===== config.mk =====
export PLATFORM = ihp-sg13g2
export DESIGN_NAME = mmio_responder_flat
export DESIGN_NICKNAME = d
export VERILOG_FILES = /design/src/rtl/mmio_bus_if.sv /design/src/rtl/mmio_responder.sv /design/src/flat_wrapper.sv
export SDC_FILE = /design/constraint.sdc
export NUM_CORES = 1
export LEC_CHECK = 0
export ABC_CLOCK_PERIOD_IN_PS = 1700
export BUFFER_PORTS_ARGS = -buffer_cell sg13g2_buf_2
export CORE_MARGIN = 18
export CORE_UTILIZATION = 58
export DETAILED_ROUTE_END_ITERATION = 8
export PLACE_DENSITY = 0.83
export RECOVER_POWER = 100
export SLEW_MARGIN = 20
export SYNTH_ARGS = -nofsm -noshare
export SYNTH_HDL_FRONTEND = slang
export SYNTH_SLANG_ARGS = --single-unit

===== constraint.sdc =====
create_clock -name CLK -period 1.7 [get_ports CLK]
set_input_delay 0.17 -clock CLK [delete_from_list [all_inputs] [get_ports CLK]]
set_output_delay 0.17 -clock CLK [all_outputs]
set_load 0.01 [all_outputs]

===== src/rtl/mmio_bus_if.sv =====
`timescale 1ns/1ps
`default_nettype none
// +--------------------------------------------------------------------+
// | mmio_bus_if : CPU M-stage data bus as seen by the MMIO responder   |
// | Rev 1.0                                                            |
// +--------------------------------------------------------------------+
interface mmio_bus_if #(
  parameter int DBITS = 16
);
  logic [DBITS-1:0] ADDR;
  logic [DBITS-1:0] DIN;
  logic             WE;
  logic [DBITS-1:0] DOUT;
  logic             SEL;

  modport master (output ADDR, DIN, WE, input DOUT, SEL);
  modport slave  (input ADDR, DIN, WE, output DOUT, SEL);
endinterface
`default_nettype wire


===== src/rtl/mmio_responder.sv =====
`timescale 1ns/1ps
`default_nettype none
// +--------------------------------------------------------------------+
// | mmio_responder : I/O window FFF0-FFFE, LED/HEX regs, debounced     |
// | KEY/SW, sticky key flags, prescaled timer. Option: MMIO_TIMER_CMP_EN|
// | Rev 1.0                                                            |
// +--------------------------------------------------------------------+
module mmio_responder #(
  parameter int DBITS      = 16,
  parameter int DEB_CYCLES = 100000,
  parameter int TIMER_DIV  = 10000
) (
  input  logic             CLK,
  input  logic             RESET_N,
  mmio_bus_if.slave        bus,
  input  logic [3:0]       KEY,
  input  logic [9:0]       SW,
  output logic [DBITS-1:0] HEX,
  output logic [9:0]       LEDR,
  output logic [7:0]       LEDG,
  output logic             KEYINT
);

  localparam int               DW       = $clog2(DEB_CYCLES);
  localparam int               PW       = (TIMER_DIV > 1) ? $clog2(TIMER_DIV) : 1;
  localparam logic [DW-1:0]    DEB_LAST = DW'(DEB_CYCLES - 1);
  localparam logic [PW-1:0]    PRE_LAST = PW'(TIMER_DIV - 1);
  localparam logic [DBITS-1:0] DEAD     = DBITS'(16'hDEAD);

  logic [3:0]       key_s1_q, key_s2_q, key_prev_q, key_stb_q;
  logic [3:0]       key_prev_d, key_stb_d;
  logic [9:0]       sw_s1_q, sw_s2_q, sw_prev_q, sw_db_q;
  logic [9:0]       sw_prev_d, sw_db_d;
  logic [DW-1:0]    deb_cnt_q, deb_cnt_d;
  logic [5:0]       kctrl_q, kctrl_d;
  logic             keyint_q, keyint_d;
  logic [DBITS-1:0] timer_q, timer_d;
  logic [PW-1:0]    pre_q, pre_d;
  logic [DBITS-1:0] hex_q, hex_d;
  logic [9:0]       ledr_q, ledr_d;
  logic [7:0]       ledg_q, ledg_d;
`ifdef MMIO_TIMER_CMP_EN
  logic [DBITS-1:0] cmp_q, cmp_d;
`endif

  logic             sel, wr_en, deb_tick, timer_inc;
  logic [2:0]       reg_idx;
  logic [3:0]       key_eq, key_press;
  logic [9:0]       sw_eq;
  logic [5:0]       clr;
  logic [DBITS-1:0] rdata;
  logic             unused_addr0;

  assign sel          = &bus.ADDR[DBITS-1:4];
  assign reg_idx      = bus.ADDR[3:1];
  assign wr_en        = bus.WE & sel;
  assign unused_addr0 = bus.ADDR[0];

  always_comb begin
    deb_tick   = (deb_cnt_q == DEB_LAST);
    deb_cnt_d  = deb_tick ? '0 : deb_cnt_q + 1'b1;
    key_eq     = ~(key_s2_q ^ key_prev_q);
    sw_eq      = ~(sw_s2_q ^ sw_prev_q);
    key_prev_d = deb_tick ? key_s2_q : key_prev_q;
    sw_prev_d  = deb_tick ? sw_s2_q : sw_prev_q;
    key_stb_d  = deb_tick ? ((key_stb_q & ~key_eq) | (key_s2_q & key_eq)) : key_stb_q;
    sw_db_d    = deb_tick ? ((sw_db_q & ~sw_eq) | (sw_s2_q & sw_eq)) : sw_db_q;
    // key_stb holds raw (active-low) sense, so a press is a 1->0 transition
    key_press  = key_stb_q & ~key_stb_d;

    timer_inc = 1'b0;
    timer_d   = timer_q;
    pre_d     = pre_q + 1'b1;
    if (wr_en && reg_idx == 3'd3) begin
      timer_d = bus.DIN;
      pre_d   = '0;
    end else if (pre_q == PRE_LAST) begin
      timer_inc = 1'b1;
      timer_d   = timer_q + 1'b1;
      pre_d     = '0;
    end

    clr          = (wr_en && reg_idx == 3'd2) ? bus.DIN[5:0] : 6'd0;
    kctrl_d[3:0] = key_press | (kctrl_q[3:0] & ~clr[3:0]);
    kctrl_d[4]   = (|(key_press & kctrl_q[3:0] & ~clr[3:0])) | (kctrl_q[4] & ~clr[4]);
`ifdef MMIO_TIMER_CMP_EN
    kctrl_d[5]   = (timer_inc && timer_d == cmp_q) | (kctrl_q[5] & ~clr[5]);
    keyint_d     = (|kctrl_q[3:0]) | kctrl_q[5];
    cmp_d        = (wr_en && reg_idx == 3'd7) ? bus.DIN : cmp_q;
`else
    kctrl_d[5]   = 1'b0;
    keyint_d     = |kctrl_q[3:0];
`endif

    hex_d  = (wr_en && reg_idx == 3'd4) ? bus.DIN       : hex_q;
    ledr_d = (wr_en && reg_idx == 3'd5) ? bus.DIN[9:0]  : ledr_q;
    ledg_d = (wr_en && reg_idx == 3'd6) ? bus.DIN[7:0]  : ledg_q;
  end

  always_comb begin
    rdata = DEAD;
    if (sel) begin
      case (reg_idx)
        3'd0: begin rdata = '0; rdata[3:0] = ~key_stb_q; end
        3'd1: begin rdata = '0; rdata[9:0] = sw_db_q;    end
        3'd2: begin rdata = '0; rdata[5:0] = kctrl_q;    end
        3'd3: rdata = timer_q;
        3'd4: rdata = hex_q;
        3'd5: begin rdata = '0; rdata[9:0] = ledr_q;     end
        3'd6: begin rdata = '0; rdata[7:0] = ledg_q;     end
`ifdef MMIO_TIMER_CMP_EN
        3'd7: rdata = cmp_q;
`endif
        default: rdata = DEAD;
      endcase
    end
  end

  always_ff @(posedge CLK) begin
    if (!RESET_N) begin
      key_s1_q   <= 4'hF;
      key_s2_q   <= 4'hF;
      key_prev_q <= 4'hF;
      key_stb_q  <= 4'hF;
      sw_s1_q    <= '0;
      sw_s2_q    <= '0;
      sw_prev_q  <= '0;
      sw_db_q    <= '0;
      deb_cnt_q  <= '0;
      kctrl_q    <= '0;
      keyint_q   <= 1'b0;
      timer_q    <= '0;
      pre_q      <= '0;
      hex_q      <= '0;
      ledr_q     <= '0;
      ledg_q     <= '0;
`ifdef MMIO_TIMER_CMP_EN
      cmp_q      <= '0;
`endif
    end else begin
      key_s1_q   <= KEY;
      key_s2_q   <= key_s1_q;
      key_prev_q <= key_prev_d;
      key_stb_q  <= key_stb_d;
      sw_s1_q    <= SW;
      sw_s2_q    <= sw_s1_q;
      sw_prev_q  <= sw_prev_d;
      sw_db_q    <= sw_db_d;
      deb_cnt_q  <= deb_cnt_d;
      kctrl_q    <= kctrl_d;
      keyint_q   <= keyint_d;
      timer_q    <= timer_d;
      pre_q      <= pre_d;
      hex_q      <= hex_d;
      ledr_q     <= ledr_d;
      ledg_q     <= ledg_d;
`ifdef MMIO_TIMER_CMP_EN
      cmp_q      <= cmp_d;
`endif
    end
  end

  assign bus.DOUT = rdata;
  assign bus.SEL  = sel;
  assign HEX      = hex_q;
  assign LEDR     = ledr_q;
  assign LEDG     = ledg_q;
  assign KEYINT   = keyint_q;

endmodule
`default_nettype wire


===== src/flat_wrapper.sv =====
// flat-port wrapper written by rule: the top's interface ports become plain ports
module mmio_responder_flat 
#(
  parameter int DBITS      = 16,
  parameter int DEB_CYCLES = 100000,
  parameter int TIMER_DIV  = 10000
)
  (CLK, RESET_N, KEY, SW, HEX, LEDR, LEDG, KEYINT, bus_ADDR, bus_DIN, bus_WE, bus_DOUT, bus_SEL);
  mmio_bus_if #(.DBITS(DBITS)) bus_i ();
  input  logic CLK;
  input  logic RESET_N;
  input  logic [3:0] KEY;
  input  logic [9:0] SW;
  output logic [DBITS-1:0] HEX;
  output logic [9:0] LEDR;
  output logic [7:0] LEDG;
  output logic KEYINT;
  input wire logic [$bits(bus_i.ADDR)-1:0] bus_ADDR;
  input wire logic [$bits(bus_i.DIN)-1:0] bus_DIN;
  input wire logic [$bits(bus_i.WE)-1:0] bus_WE;
  output wire logic [$bits(bus_i.DOUT)-1:0] bus_DOUT;
  output wire logic [$bits(bus_i.SEL)-1:0] bus_SEL;
  assign bus_i.ADDR = bus_ADDR;
  assign bus_i.DIN = bus_DIN;
  assign bus_i.WE = bus_WE;
  assign bus_DOUT = bus_i.DOUT;
  assign bus_SEL = bus_i.SEL;
  mmio_responder #(.DBITS(DBITS), .DEB_CYCLES(DEB_CYCLES), .TIMER_DIV(TIMER_DIV)) u_core (.CLK(CLK), .RESET_N(RESET_N), .bus(bus_i), .KEY(KEY), .SW(SW), .HEX(HEX), .LEDR(LEDR), .LEDG(LEDG), .KEYINT(KEYINT));
endmodule

==> results of run 1 <==
## worst max-delay path, stage by stage (launching register included)
cell and delay [ns]:
sg13g2_dfrbpq_1 0.23, sg13g2_and4_1 0.24, sg13g2_nand4_1 0.19, sg13g2_or2_1 0.26, sg13g2_buf_1 0.16, sg13g2_buf_1 0.14
sg13g2_a21oi_1 0.13, sg13g2_o21ai_1 0.08
## layout by cell type (no fill, tap or decap)
cell                  instances
sg13g2_or2_1                  2
sg13g2_o21ai_1               58
sg13g2_buf_16                16
sg13g2_mux4_1                 1
sg13g2_nand2b_1              11
sg13g2_buf_2                 50
sg13g2_a22oi_1               14
sg13g2_tiehi                143
sg13g2_and2_1                86
sg13g2_or3_1                  3
sg13g2_buf_4                  1
sg13g2_buf_8                 34
sg13g2_inv_1                 31
sg13g2_nor4_1                 3
sg13g2_nor2_2                 2
sg13g2_a221oi_1               6
sg13g2_xor2_1                27
sg13g2_mux2_1                42
sg13g2_nor3_1                 8
sg13g2_nand3b_1               2
sg13g2_xnor2_1               17
sg13g2_inv_2                  1
sg13g2_nand2_1               29
sg13g2_and4_1                 8
sg13g2_dlygate4sd3_1         14
sg13g2_a21oi_1               49
sg13g2_nor2_1                57
sg13g2_nor4_2                 1
sg13g2_nand3_1               27
sg13g2_buf_1                108
sg13g2_nor2b_1               10
sg13g2_dfrbpq_1             143
sg13g2_nand4_1               21
sg13g2_a21o_1                10
sg13g2_and3_1                 4
## path summary, 6_finish.rpt
path / from / end / slack (ns)
setup / recovery: u_core.deb_cnt_q[0]$_SDFF_PP0_ / u_core.key_prev_q[2]$_SDFFE_PN1P_ / 0.12
hold / removal: bus_DIN[10] / u_core.timer_q[10]$_SDFFE_PN0P_ / 0.03
setup reg to reg: u_core.deb_cnt_q[0]$_SDFF_PP0_ / u_core.key_prev_q[2]$_SDFFE_PN1P_ / 0.12
hold reg to reg: u_core.sw_s1_q[2]$_SDFF_PN0_ / u_core.sw_s2_q[2]$_SDFF_PN0_ / 0.26
## per-stage QoR
stage / util / worst slack (ns) / instance area [um^2]
after CTS: 0.760 / 0.157 / 16600
after detailed placement: 0.677 / 0.111 / 14700
after global routing: 0.756 / 0.0519 / 16500
final: 0.756 / 0.124 / 16500
after global placement: 0.677 / 0.181 / 14700
after floorplan: - / 0.361 / 13800
## state kept, by name (all words and copies together), names as in the netlist, 8 cells and up
name	flops
u_core.pre_q	14
u_core.timer_q	16
u_core.sw_prev_q	10
u_core.sw_s1_q	10
u_core.LEDR	10
u_core.deb_cnt_q	17
u_core.HEX	16
u_core.sw_db_q	10
u_core.sw_s2_q	10
u_core.LEDG	8
## Yosys cell counts (all sizes together)
cell    count  area, um^2
a21o       10         127
a21oi      49         445
a221oi      6        87.1
a22oi      14         152
and2       86         780
and3        4        50.8
and4        8         116
buf        51         445
dfrbpq    143        7010
inv        17        94.3
mux2       42         762
mux4        1        38.1
nand2      29         210
nand2b     11        99.8
nand3      27         245
nand3b      2        25.4
nand4      21         229
nor2       59         435
nor2b      10        90.7
nor3        8        79.8
nor4        4        43.5
o21ai      58         526
or2         2        18.1
or3         3        38.1
tiehi       1        7.26
xnor2      17         247
xor2       27         392
## power breakdown
| group | total, uW | internal [uW] | switching (uW) |
|---|---|---|---|
| combinational | 233 | 89.4 | 143 |
| clock | 4000 | 2810 | 1180 |
| sequential | 4570 | 4560 | 16.3 |
## what timing repair did
action | in CTS | in global routing
setup endpoints to repair | 0 | 1
hold buffers | 14 | 0
hold endpoints to repair | 14 | 0
gates resized for setup | 0 | 1
## final cells by class
cell class / instances / share of cell area
Sequential cell: 143 / 0.425
Multi-Input combinational cell: 498 / 0.318
Inverter: 17 / 0.00573
Timing Repair Buffer: 174 / 0.0913
Clock inverter: 15 / 0.00496
Clock buffer: 49 / 0.0913
Tie cell: 143 / 0.0630
## logic make-up after synthesis
kind of cell / Yosys count / share of synthesized area
AOI/OAI and AO/OA: 137 / 0.105
muxes: 43 / 0.0626
buffers and inverters: 68 / 0.0421
and+or+nand+nor: 274 / 0.193
xor gates and xnor gates: 44 / 0.0499
other: 1 / 0.000567
DFF: 143 / 0.548
## routing by layer
layer   track usage  part of all wire
Metal3        0.150              0.42
Metal4      0.00265             0.038
Metal5            0           0.00073
Metal2        0.253              0.54
==> summary.txt, run 1 <==
Floorplan
  • I/O Pins: 101
  • Die Ht: 184 um
  • Cell row count: 39
  • Area of the die: 34000 um^2
  • Starting utilization of the core area: 0.587
  • Chip Width: 184 um
  • Placeable core region: 21800 um^2
  • Tap Count: 0

Global routing
  • Global-route wire length before repair: 38500 um
  • Largest net degree at the start of global routing: 17
  • Via count of the first global-routing pass: 5839
  • Global-route usage over all layers: 0.0984
  • Total global routing overflow: 0
  • Number of antenna violations at the first check in global routing: 0

Cells and area
  • Number of diodes added for antenna fixing: 0
  • Area Overhead vs Synth: 28.8%
  • Final-layout fill cell count: 932
  • Fraction of layout cells with a size suffix above 1: 0.101
  • Area of the multi-input gates: 5240 um^2
  • Filler-free cell count of the finished design: 1039
  • Sequential cell area: 7010 um^2
  • Nets: 1075

Clock network
  • H-tree level count: 5
  • Post-CTS setup repair buffer count: 0
  • TritonCTS buffer count: 49
  • Clock Tree Root: sg13g2_buf_8
  • Clock tree from TritonCTS: done
  • Clk sink count: 143
  • Later-pin clock latency in the skew report: 0.36 ns
  • Worst-path clk slew: 0.03 ns
  • Deepest clock path buffer count: 3

Timing
  • Total negative slack for setup checks: 0 ns
  • Final hold slack: 0.0266 ns
  • Max-slew violations: 0
  • Setup repair after global routing missed its margin: no
  • Slew at the pin with the worst max-slew slack: 0.369 ns
  • Highest clock rate: 635 MHz
  • Worst slew slack as a fraction of its limit: 0.853
  • Clock Skews: 0.00696 ns
  • Share of the clock period used by the worst path after layout: 0.927
  • Count of final setup violators: 0
  • Minimum period implied by the final worst setup slack: 1.58 ns
  • Pins over their fanout limit: 1
  • Fin. Hold Viols: 0

Run status
  • Violations in the final reports: max-fanout violations
  • Status: finished, violations left

Setup path
  • Critical path startpoint category: flip-flop
  • WS Path Type: flip-flop to flip-flop
  • CP Max Fanout: 8
  • Number of cell instances on the worst register-to-register path: 7
  • Data arrival, critical path: 1.81 ns
  • Required time reported for the critical path endpoint: 1.93 ns
  • Critical path capture point type: flip-flop

Detailed routing
  • Routed wire length per instance: 23.6 um
  • Antenna violation net count after detailed routing: 0
  • Starting DRT DRC Count: 287
  • Total via count after detailed routing: 5722
  • Routed wire length on Metal4: 931 um
  • Via density per instance: 5.51
  • Detailed Route WL: 24500 um
  • Number of search-and-repair iterations in the first detailed-routing pass: 4
  • Total Metal3 wirelength after detailed routing: 10400 um
  • Detailed-routing wirelength on Metal2: 13200 um
  • Number of remaining DRC errors: 0

Worst hold path
  • Type of the most critical hold path: primary input to flip-flop
  • Hold path cells: 3

Yosys
  • Cell area after synthesis: 12800 um^2
  • Unique cell type count in the Yosys netlist: 33
  • Average size of a mapped cell: 18.0 um^2
  • Cell count after synthesis: 710
  • Synthesis warning total: 1
  • Sequential element share of the synthesized area: 0.548
  • Register bit total from synthesis: 143

Power
  • Overall power after layout: 8800 uW
  • VDD IR max: 0.00637 V
  • Power density normalized to cell area: 534 nW/um^2
  • Leakage power: 0.442 uW

Placement
  • Detailed placer's ending HPWL: 17700 um
  • Weighted congestion reported at the end of routability-driven placement: 0.473
  • Number of I/O port buffers: 99
  • Cells after DPL: 961

Flow run
  • Number of max-cap violations: 0
Power figures use the tool's default switching activity.
==> run 2, diff against run 1 <==
--- a/config.mk
+++ b/config.mk
@@ -13,5 +13,5 @@
 export PLACE_DENSITY = 0.83
 export RECOVER_POWER = 100
-export SLEW_MARGIN = 20
+export SLEW_MARGIN = 10
 export SYNTH_ARGS = -nofsm -noshare
 export SYNTH_HDL_FRONTEND = slang
==> constraint.sdc (replaced) <==
create_clock -name CLK -period 1.7 [get_ports CLK]
set_input_delay 0.085 -clock CLK [delete_from_list [all_inputs] [get_ports CLK]]
set_output_delay 0.085 -clock CLK [all_outputs]
set_load 0.01 [all_outputs]
==> run 2 against run 1 <==
  * The run still ends with max-fanout violations unresolved
  * Setup slack better by 0.022 ns
  * Total power is 0.23% higher
  * Clock skew is 0.0066 ns higher
  * Via count is 3.3% higher
==> summary.txt, run 2 (synthesis results as in run 1) <==
Clock network
  • TritonCTS buffer count: 49 (unchanged)
  • Clk sink count: 143 (unchanged)
  • H-tree level count: 5 (unchanged)
  • Worst-path clk slew: 0.03 ns (about the same)
  • Deepest clock path buffer count: 3 (unchanged)
  • Clock tree from TritonCTS: done
  • Clock Tree Root: sg13g2_buf_8
  • Later-pin clock latency in the skew report: 0.37 ns (about the same)

Timing
  • Worst slew slack as a fraction of its limit: 0.865 (+0.0119)
  • Max-slew violations: 0 (unchanged)
  • Pins over their fanout limit: 1 (unchanged)
  • Final setup margin: 0.147 ns (+0.0221 ns)
  • Share of the clock period used by the worst path after layout: 0.914 (-0.0130)
  • Clock Skews: 0.0136 ns (+0.00665 ns)
  • Final hold slack: 0.186 ns (+0.159 ns)
  • Minimum period implied by the final worst setup slack: 1.55 ns (-0.0221 ns)
  • Slew at the pin with the worst max-slew slack: 0.339 ns (-0.0297 ns)
  • Highest clock rate: 644 MHz (+1.4%)
  • Count of final setup violators: 0 (unchanged)
  • Fin. Hold Viols: 0 (unchanged)

Global routing
  • Number of antenna violations at the first check in global routing: 0 (unchanged)
  • Total global routing overflow: 0 (unchanged)
  • Largest net degree at the start of global routing: 17 (unchanged)
  • Global-route wire length before repair: 39500 um (+2.5%)
  • Global-route usage over all layers: 0.100 (+0.00200)
  • Via count of the first global-routing pass: 6022 (+3.1%)

Cells and area
  • Final design utilization: 0.767 (+0.0116)
  • Nets: 1090 (+1.4%)
  • Largest Register: u_core.deb_cnt_q
  • Commonest cells after routing, fill and taps aside: sg13g2_dfrbpq_1, sg13g2_tiehi, sg13g2_buf_1, sg13g2_and2_1, sg13g2_o21ai_1
  • Area Overhead vs Synth: 30.7%
  • Number of diodes added for antenna fixing: 0 (unchanged)
  • Fraction of layout cells with a size suffix above 1: 0.0987 (-0.00239)
  • Filler-free cell count of the finished design: 1054 (+1.4%)
  • Post-Layout Inst Area: 16700 um^2 (+1.5%)
  • Max FFs per register: 17 (unchanged)

Worst hold path
  • Hold path cells: 4 (+1)
  • Type of the most critical hold path: primary input to flip-flop

Setup path
  • CP Max Fanout: 7 (-1)
  • Largest incremental delay on the critical path: 0.25 ns (about the same)
  • Number of cell instances on the worst register-to-register path: 8 (+1)
  • Critical path startpoint category: flip-flop
  • Critical path depth: 8 (+1)
  • Critical path capture point type: flip-flop
  • Cell occurring most often along the worst timing path: sg13g2_nand4_1
  • Highest-delay cell along the critical path: sg13g2_and4_1
  • Data arrival, critical path: 1.78 ns (-0.03 ns)
  • Crit-path leading delay family: simple AND/OR/NAND/NOR gates
  • Required time reported for the critical path endpoint: 1.93 ns (about the same)
  • Cells along the critical path: and4_1 -> nand4_1 -> buf_4 -> nor3_2 -> buf_1 -> nand4_1 -> xor2_1 -> a21oi_1
  • Critical path buffers and inverters: 2 (unchanged)
  • WS Path Type: flip-flop to flip-flop

Power
  • Net switching power of the design: 1340 uW (about the same)
  • Int Pwr: 7480 uW (+0.28%)
  • Leakage power: 0.437 uW (-1.3%)
  • VDD IR max: 0.0254 V (+300%)
  • Power share of the clock group: 0.453 (about the same)
  • Switching share of total power: 0.152 (-0.000480)
  • Power density normalized to cell area: 528 nW/um^2 (-1.3%)
  • Sequential group share of total power: 0.518 (-0.002)
  • Power share of the combinational group: 0.029 (+0.003)

Placement
  • Cells after DPL: 958 (-0.31%)
  • Area of placed instances: 14700 um^2 (-0.32%)
  • Weighted congestion reported at the end of routability-driven placement: 0.473 (about the same)
  • Detailed placer's ending HPWL: 17600 um (-0.71%)
  • Setup slack after placement: 0.175 ns (+0.0644 ns)
  • Number of I/O port buffers: 99 (unchanged)

Floorplan
  • Chip Width: 184 um (unchanged)
  • Placeable core region: 21800 um^2 (unchanged)
  • I/O Pins: 101 (unchanged)
  • Area of the die: 34000 um^2 (unchanged)
  • Die Ht: 184 um (unchanged)
  • Cell row count: 39 (unchanged)
  • Starting utilization of the core area: 0.587 (unchanged)
  • Tap Count: 0 (unchanged)

Flow run
  • Number of max-cap violations: 0 (unchanged)

Detailed routing
  • Total via count after detailed routing: 5911 (+3.3%)
  • Routed wire length per instance: 23.4 um (-0.72%)
  • Number of search-and-repair iterations in the first detailed-routing pass: 5 (+1)
  • Antenna violation net count after detailed routing: 0 (unchanged)
  • Via density per instance: 5.61 (+1.8%)
  • Starting DRT DRC Count: 411 (+43%)
  • Detailed Route WL: 24700 um (+0.71%)
  • Number of remaining DRC errors: 0 (unchanged)

Run status
  • Violations in the final reports: max-fanout violations
  • Status: finished, violations left
run 2: cell count changes in the layout (fill, tap and decap cells not counted):
cell,previous run,this run
sg13g2_buf_2,50,49
sg13g2_buf_8,34,33
sg13g2_dlygate4sd3_1,14,31
sg13g2_nor3_1,8,7
sg13g2_nor3_2,0,1
run 2: metrics by stage:
stage / setup TNS, ns / power [uW]
2_1_floorplan: 0 / 4730
3_3_place_gp: 0 / 4810
3_5_place_dp: 0 / 4810
4_1_cts: 0 / 8850
5_1_grt: -0.00362 / 9060
6_report: 0 / 8820
run 2: routing by layer:
metal,part of all wire,global-route usage,wire length [um]
Metal2,0.53,0.264,13000
Metal3,0.42,0.150,10400
Metal4,0.053,0.000927,1310
Metal5,0,0,0
run 2: area by class of cell:
class | count | area (um^2)
Sequential cell | 143 | 7010
Multi-Input combinational cell | 498 | 5250
Fill cell | 898 | 5070
Timing Repair Buffer | 189 | 1750
Clock buffer | 49 | 1500
Tie cell | 143 | 1040
Inverter | 17 | 94.3
Clock inverter | 15 | 81.6
run 2: path summary, 6_finish.rpt:
| check | start | to | slack [ns] |
|---|---|---|---|
| worst min-delay path | bus_ADDR[3] | u_core.timer_q[4]$_SDFFE_PN0P_ | 0.19 |
| worst min register to register | u_core.sw_s1_q[4]$_SDFF_PN0_ | u_core.sw_s2_q[4]$_SDFF_PN0_ | 0.26 |
| worst max-delay path | u_core.pre_q[0]$_SDFF_PP0_ | u_core.timer_q[7]$_SDFFE_PN0P_ | 0.15 |
| worst max register to register | u_core.pre_q[0]$_SDFF_PP0_ | u_core.timer_q[7]$_SDFFE_PN0P_ | 0.15 |
run 2: power groups by stage:
stage | clock network [uW] | registers (uW) | logic, uW
after CTS | 4030 | 4570 | 244
after global routing | 4200 | 4580 | 286
after floorplan | 0 | 4600 | 123
final | 3990 | 4570 | 256
after detailed placement | 0 | 4610 | 201
after global placement | 0 | 4610 | 198
run 2: tightest hold or removal path, delay by kind of cell:
| kind | cells | cell delay (ns) |
|---|---|---|
| simple gates | 2 | 0.25 |
| compound gates | 1 | 0.10 |
| buf+inv | 1 | 0.08 |
run 2: timing repair:
action	4_1_cts	5_1_grt
endpoints found under the setup margin	0	2
setup buffers	0	1
endpoints found under the hold margin	42	1
resized for setup	0	1
hold buffers	30	1
==> run 3, diff against run 2 <==
Settings changed: ABC_AREA set to 1, CORE_MARGIN 18 to 20, CORE_UTILIZATION 58 to 50, PLACE_DENSITY 0.83 to 0.73.
==> run 3 against run 2 <==
  * The run still ends with max-fanout violations unresolved
  * Maximum frequency is 3.2% higher
  * Cell count is 9.0% higher
  * Synthesized cell count is 11% higher
  * Design area is 1.3% lower
  * Non-clock buffer count stayed put
  * Synthesized area is 3.6% lower
  * Die area is 14% higher
==> summary.txt, run 3 <==
Timing
  • Highest clock rate: 664 MHz (+3.2%)
  • Max-slew violations: 0 (unchanged)
  • Setup repair after global routing missed its margin: no
  • Share of the clock period used by the worst path after layout: 0.886 (-0.0280)
  • Final hold slack: 0.118 ns (-0.0682 ns)
  • Final setup margin: 0.194 ns (+0.0476 ns)
  • Minimum period implied by the final worst setup slack: 1.51 ns (-0.0476 ns)
  • Worst slew slack as a fraction of its limit: 0.861 (-0.00401)
  • Pins over their fanout limit: 1 (unchanged)
  • Count of final setup violators: 0 (unchanged)
  • Total negative slack for setup checks: 0 ns (unchanged)
  • Clock Skews: 0.00533 ns (-0.00827 ns)
  • Fin. Hold Viols: 0 (unchanged)
  • Slew at the pin with the worst max-slew slack: 0.349 ns (+0.0101 ns)

Yosys
  • Simple-gate share of the synthesized area: 0.193 (+0.000673)
  • Unique cell type count in the Yosys netlist: 27 (-18%)
  • Synthesis warning total: 1 (unchanged)
  • Cell count after synthesis: 786 (+11%)
  • Sequential element share of the synthesized area: 0.569 (+0.0208)
  • Fraction of post-synthesis cell area in the top cell type by area: 0.569 (+0.0208)
  • Most common cell in the synthesized netlist: sg13g2_dfrbpq_1
  • Ys flop type: sg13g2_dfrbpq_1
  • Cell area after synthesis: 12300 um^2 (-3.6%)
  • Register bit total from synthesis: 143 (unchanged)
  • Most frequent cells after synthesis: sg13g2_dfrbpq_1, sg13g2_inv_1, sg13g2_nand2_1
  • Post-synthesis mux area share: 0 (-0.0626)
  • Synth area leaders: sg13g2_dfrbpq_1, sg13g2_inv_1, sg13g2_o21ai_1
  • Post-synthesis cell type with the largest combined area: sg13g2_dfrbpq_1
  • Average size of a mapped cell: 15.7 um^2 (-13%)
  • Area fraction in compound gates after synthesis: 0.155 (+0.0501)
  • Parity-gate share of the synthesized area counting xor and xnor cells: 0.00471 (-0.0452)
  • Combinational family with the most area after synthesis: simple AND/OR/NAND/NOR gates

Setup path
  • CP Max Fanout: 4 (-3)
  • Number of cell instances on the worst register-to-register path: 10 (+2)
  • WS Path Type: flip-flop to flip-flop
  • FF-to-FF Start: u_core.timer_q[0]$_SDFFE_PN0P_
  • Critical path capture point type: flip-flop
  • Required time reported for the critical path endpoint: 1.95 ns (+0.02 ns)
  • Data arrival, critical path: 1.76 ns (-0.02 ns)
  • Capturing element of the worst setup path: u_core.timer_q[15]$_SDFFE_PN0P_
  • Critical path launch point: u_core.timer_q[0]$_SDFFE_PN0P_
  • Critical path startpoint category: flip-flop
  • Reg-to-reg endpoint: u_core.timer_q[15]$_SDFFE_PN0P_
  • R2r setup slk: 0.19 ns (+0.05 ns)

Power
  • Leakage power: 0.540 uW (+24%)
  • Power density normalized to cell area: 534 nW/um^2 (+1.2%)
  • Overall power after layout: 8820 uW (about the same)
  • VDD IR max: 0.0129 V (-49%)

Clock network
  • Deepest clock path buffer count: 3 (unchanged)
  • Clock tree from TritonCTS: done
  • Post-CTS setup repair buffer count: 0 (unchanged)
  • Worst-path clk slew: 0.03 ns (about the same)
  • Later-pin clock latency in the skew report: 0.37 ns (about the same)
  • Clock Tree Root: sg13g2_buf_8
  • TritonCTS buffer count: 49 (unchanged)
  • H-tree level count: 5 (unchanged)
  • Clk sink count: 143 (unchanged)

Global routing
  • Via count of the first global-routing pass: 6224 (+3.4%)
  • Global-route usage over all layers: 0.0875 (-0.0129)
  • Number of antenna violations at the first check in global routing: 0 (unchanged)
  • Total global routing overflow: 0 (unchanged)
  • Largest net degree at the start of global routing: 17 (unchanged)
  • Global-route wire length before repair: 39300 um (-0.58%)

Detailed routing
  • Starting DRT DRC Count: 347 (-16%)
  • Number of remaining DRC errors: 0 (unchanged)
  • Routed wire length per instance: 21.9 um (-6.5%)
  • Number of search-and-repair iterations in the first detailed-routing pass: 5 (unchanged)
  • Via density per instance: 5.35 (-4.6%)
  • Detailed Route WL: 25200 um (+2.0%)
  • Total via count after detailed routing: 6146 (+4.0%)
  • Antenna violation net count after detailed routing: 0 (unchanged)

Placement
  • Weighted congestion reported at the end of routability-driven placement: 0.532 (+12%)
  • Number of I/O port buffers: 99 (unchanged)
  • Detailed placer's ending HPWL: 19500 um (+11%)
  • Setup slack after placement: 0.183 ns (+0.00851 ns)

Cells and area
  • Area Overhead vs Synth: 34.0%
  • Commonest cells after routing, fill and taps aside: sg13g2_inv_1, sg13g2_dfrbpq_1, sg13g2_tiehi, sg13g2_buf_1, sg13g2_nand2_1
  • Nets: 1185 (+8.7%)
  • Number of diodes added for antenna fixing: 0 (unchanged)
  • Final-layout fill cell count: 1166 (+30%)
  • Commonest non-fill, non-tap cell in the layout: sg13g2_inv_1
  • Max FFs per register: 17 (unchanged)
  • Largest Register: u_core.deb_cnt_q
  • Fraction of layout cells with a size suffix above 1: 0.113 (+0.0145)

Run status
  • Violations in the final reports: max-fanout violations
  • Status: finished, violations left

Floorplan
  • I/O Pins: 101 (unchanged)
  • Chip Width: 197 um (+6.8%)
  • Placeable core region: 23700 um^2 (+8.6%)
  • Area of the die: 38800 um^2 (+14%)
  • Starting utilization of the core area: 0.521 (-0.0660)
  • Die Ht: 197 um (+6.8%)
  • Tap Count: 0 (unchanged)
  • Cell row count: 40 (+2.6%)

Flow run
  • Number of max-cap violations: 0 (unchanged)

Worst hold path
  • Type of the most critical hold path: primary input to flip-flop
==> run 3: cell count changes after synthesis, sizes merged, moves of 15 or more <==
cell,delta
inv,+117
and2,-82
nand2,+54
mux2,-42
nor3,+35
xor2,-25
a22oi,+24
a21oi,+22
buf,-19
o21ai,+15
xnor2,-15
==> run 3: stage by stage <==
step                      utilization  cell area (um^2)  std cells
final                           0.698             16500       1149
after global routing            0.698             16500       1149
after CTS                       0.701             16600       1149
after detailed placement        0.612             14500       1053
after global placement          0.612             14500       1053
after floorplan                     -             13400        928
==> run 3: cell families (layout without fill, tap and decap cells) <==
logic type | count (synthesis) | after routing
other cells | 1 | 143
compound gates | 196 | 196
xor+xnor | 4 | 4
flops | 143 | 143
simple gates | 276 | 276
buf+inv | 166 | 387
==> run 3: worst min-delay path by stage <==
stage / from / endpoint / slack, ns / depth (start not counted)
CTS: RESET_N / u_core.sw_db_q[0]$_SDFFE_PN0P_ / 0.07 / 3
detailed placement: SW[8] / u_core.sw_s1_q[8]$_SDFF_PN0_ / 0.24 / 3
global placement: SW[3] / u_core.sw_s1_q[3]$_SDFF_PN0_ / 0.23 / 3
global route: RESET_N / u_core.sw_db_q[7]$_SDFFE_PN0P_ / 0.15 / 3
floorplan: SW[0] / u_core.sw_s1_q[0]$_SDFF_PN0_ / 0.17 / 2
finish: RESET_N / u_core.sw_db_q[0]$_SDFFE_PN0P_ / 0.12 / 3
==> run 3: timing repair <==
action,CTS,global route
endpoints found under the setup margin,0,6
hold buffers,32,0
hold endpoints to repair,63,0
resized for setup,0,3
==> run 3: area by class of cell <==
cell class	instances	area [um^2]	area share
multi-input cells	476	4360	0.264
tie cells	143	1040	0.0629
repair buffers	189	1790	0.109
inverters	134	729	0.0442
clock buffers	49	1500	0.0911
flip-flops and latches	143	7010	0.424
clock inverters	15	81.6	0.00495
==> run 3: critical path, cell delays in order (launching register included) <==
cell             delay [ns]
sg13g2_dfrbpq_1        0.22
sg13g2_nand2_2         0.08
sg13g2_nor3_1          0.16
sg13g2_nand4_1         0.18
sg13g2_nor3_2          0.14
sg13g2_nand4_1         0.20
sg13g2_nor3_1          0.18
sg13g2_nand3_1         0.11
sg13g2_nand2_1         0.05
sg13g2_nor2_1          0.03
sg13g2_nor2_1          0.04
==> run 3: report_power, final <==
part / internal (uW) / switching, uW
logic: 107 / 149
clock network: 2810 / 1180
registers: 4560 / 9.86
==> run 3: per-layer routing <==
metal / global-route usage / wire, um
Metal3: 0.135 / 10900
Metal2: 0.223 / 13100
Metal4: 0.000913 / 1170
Metal5: 0 / 7
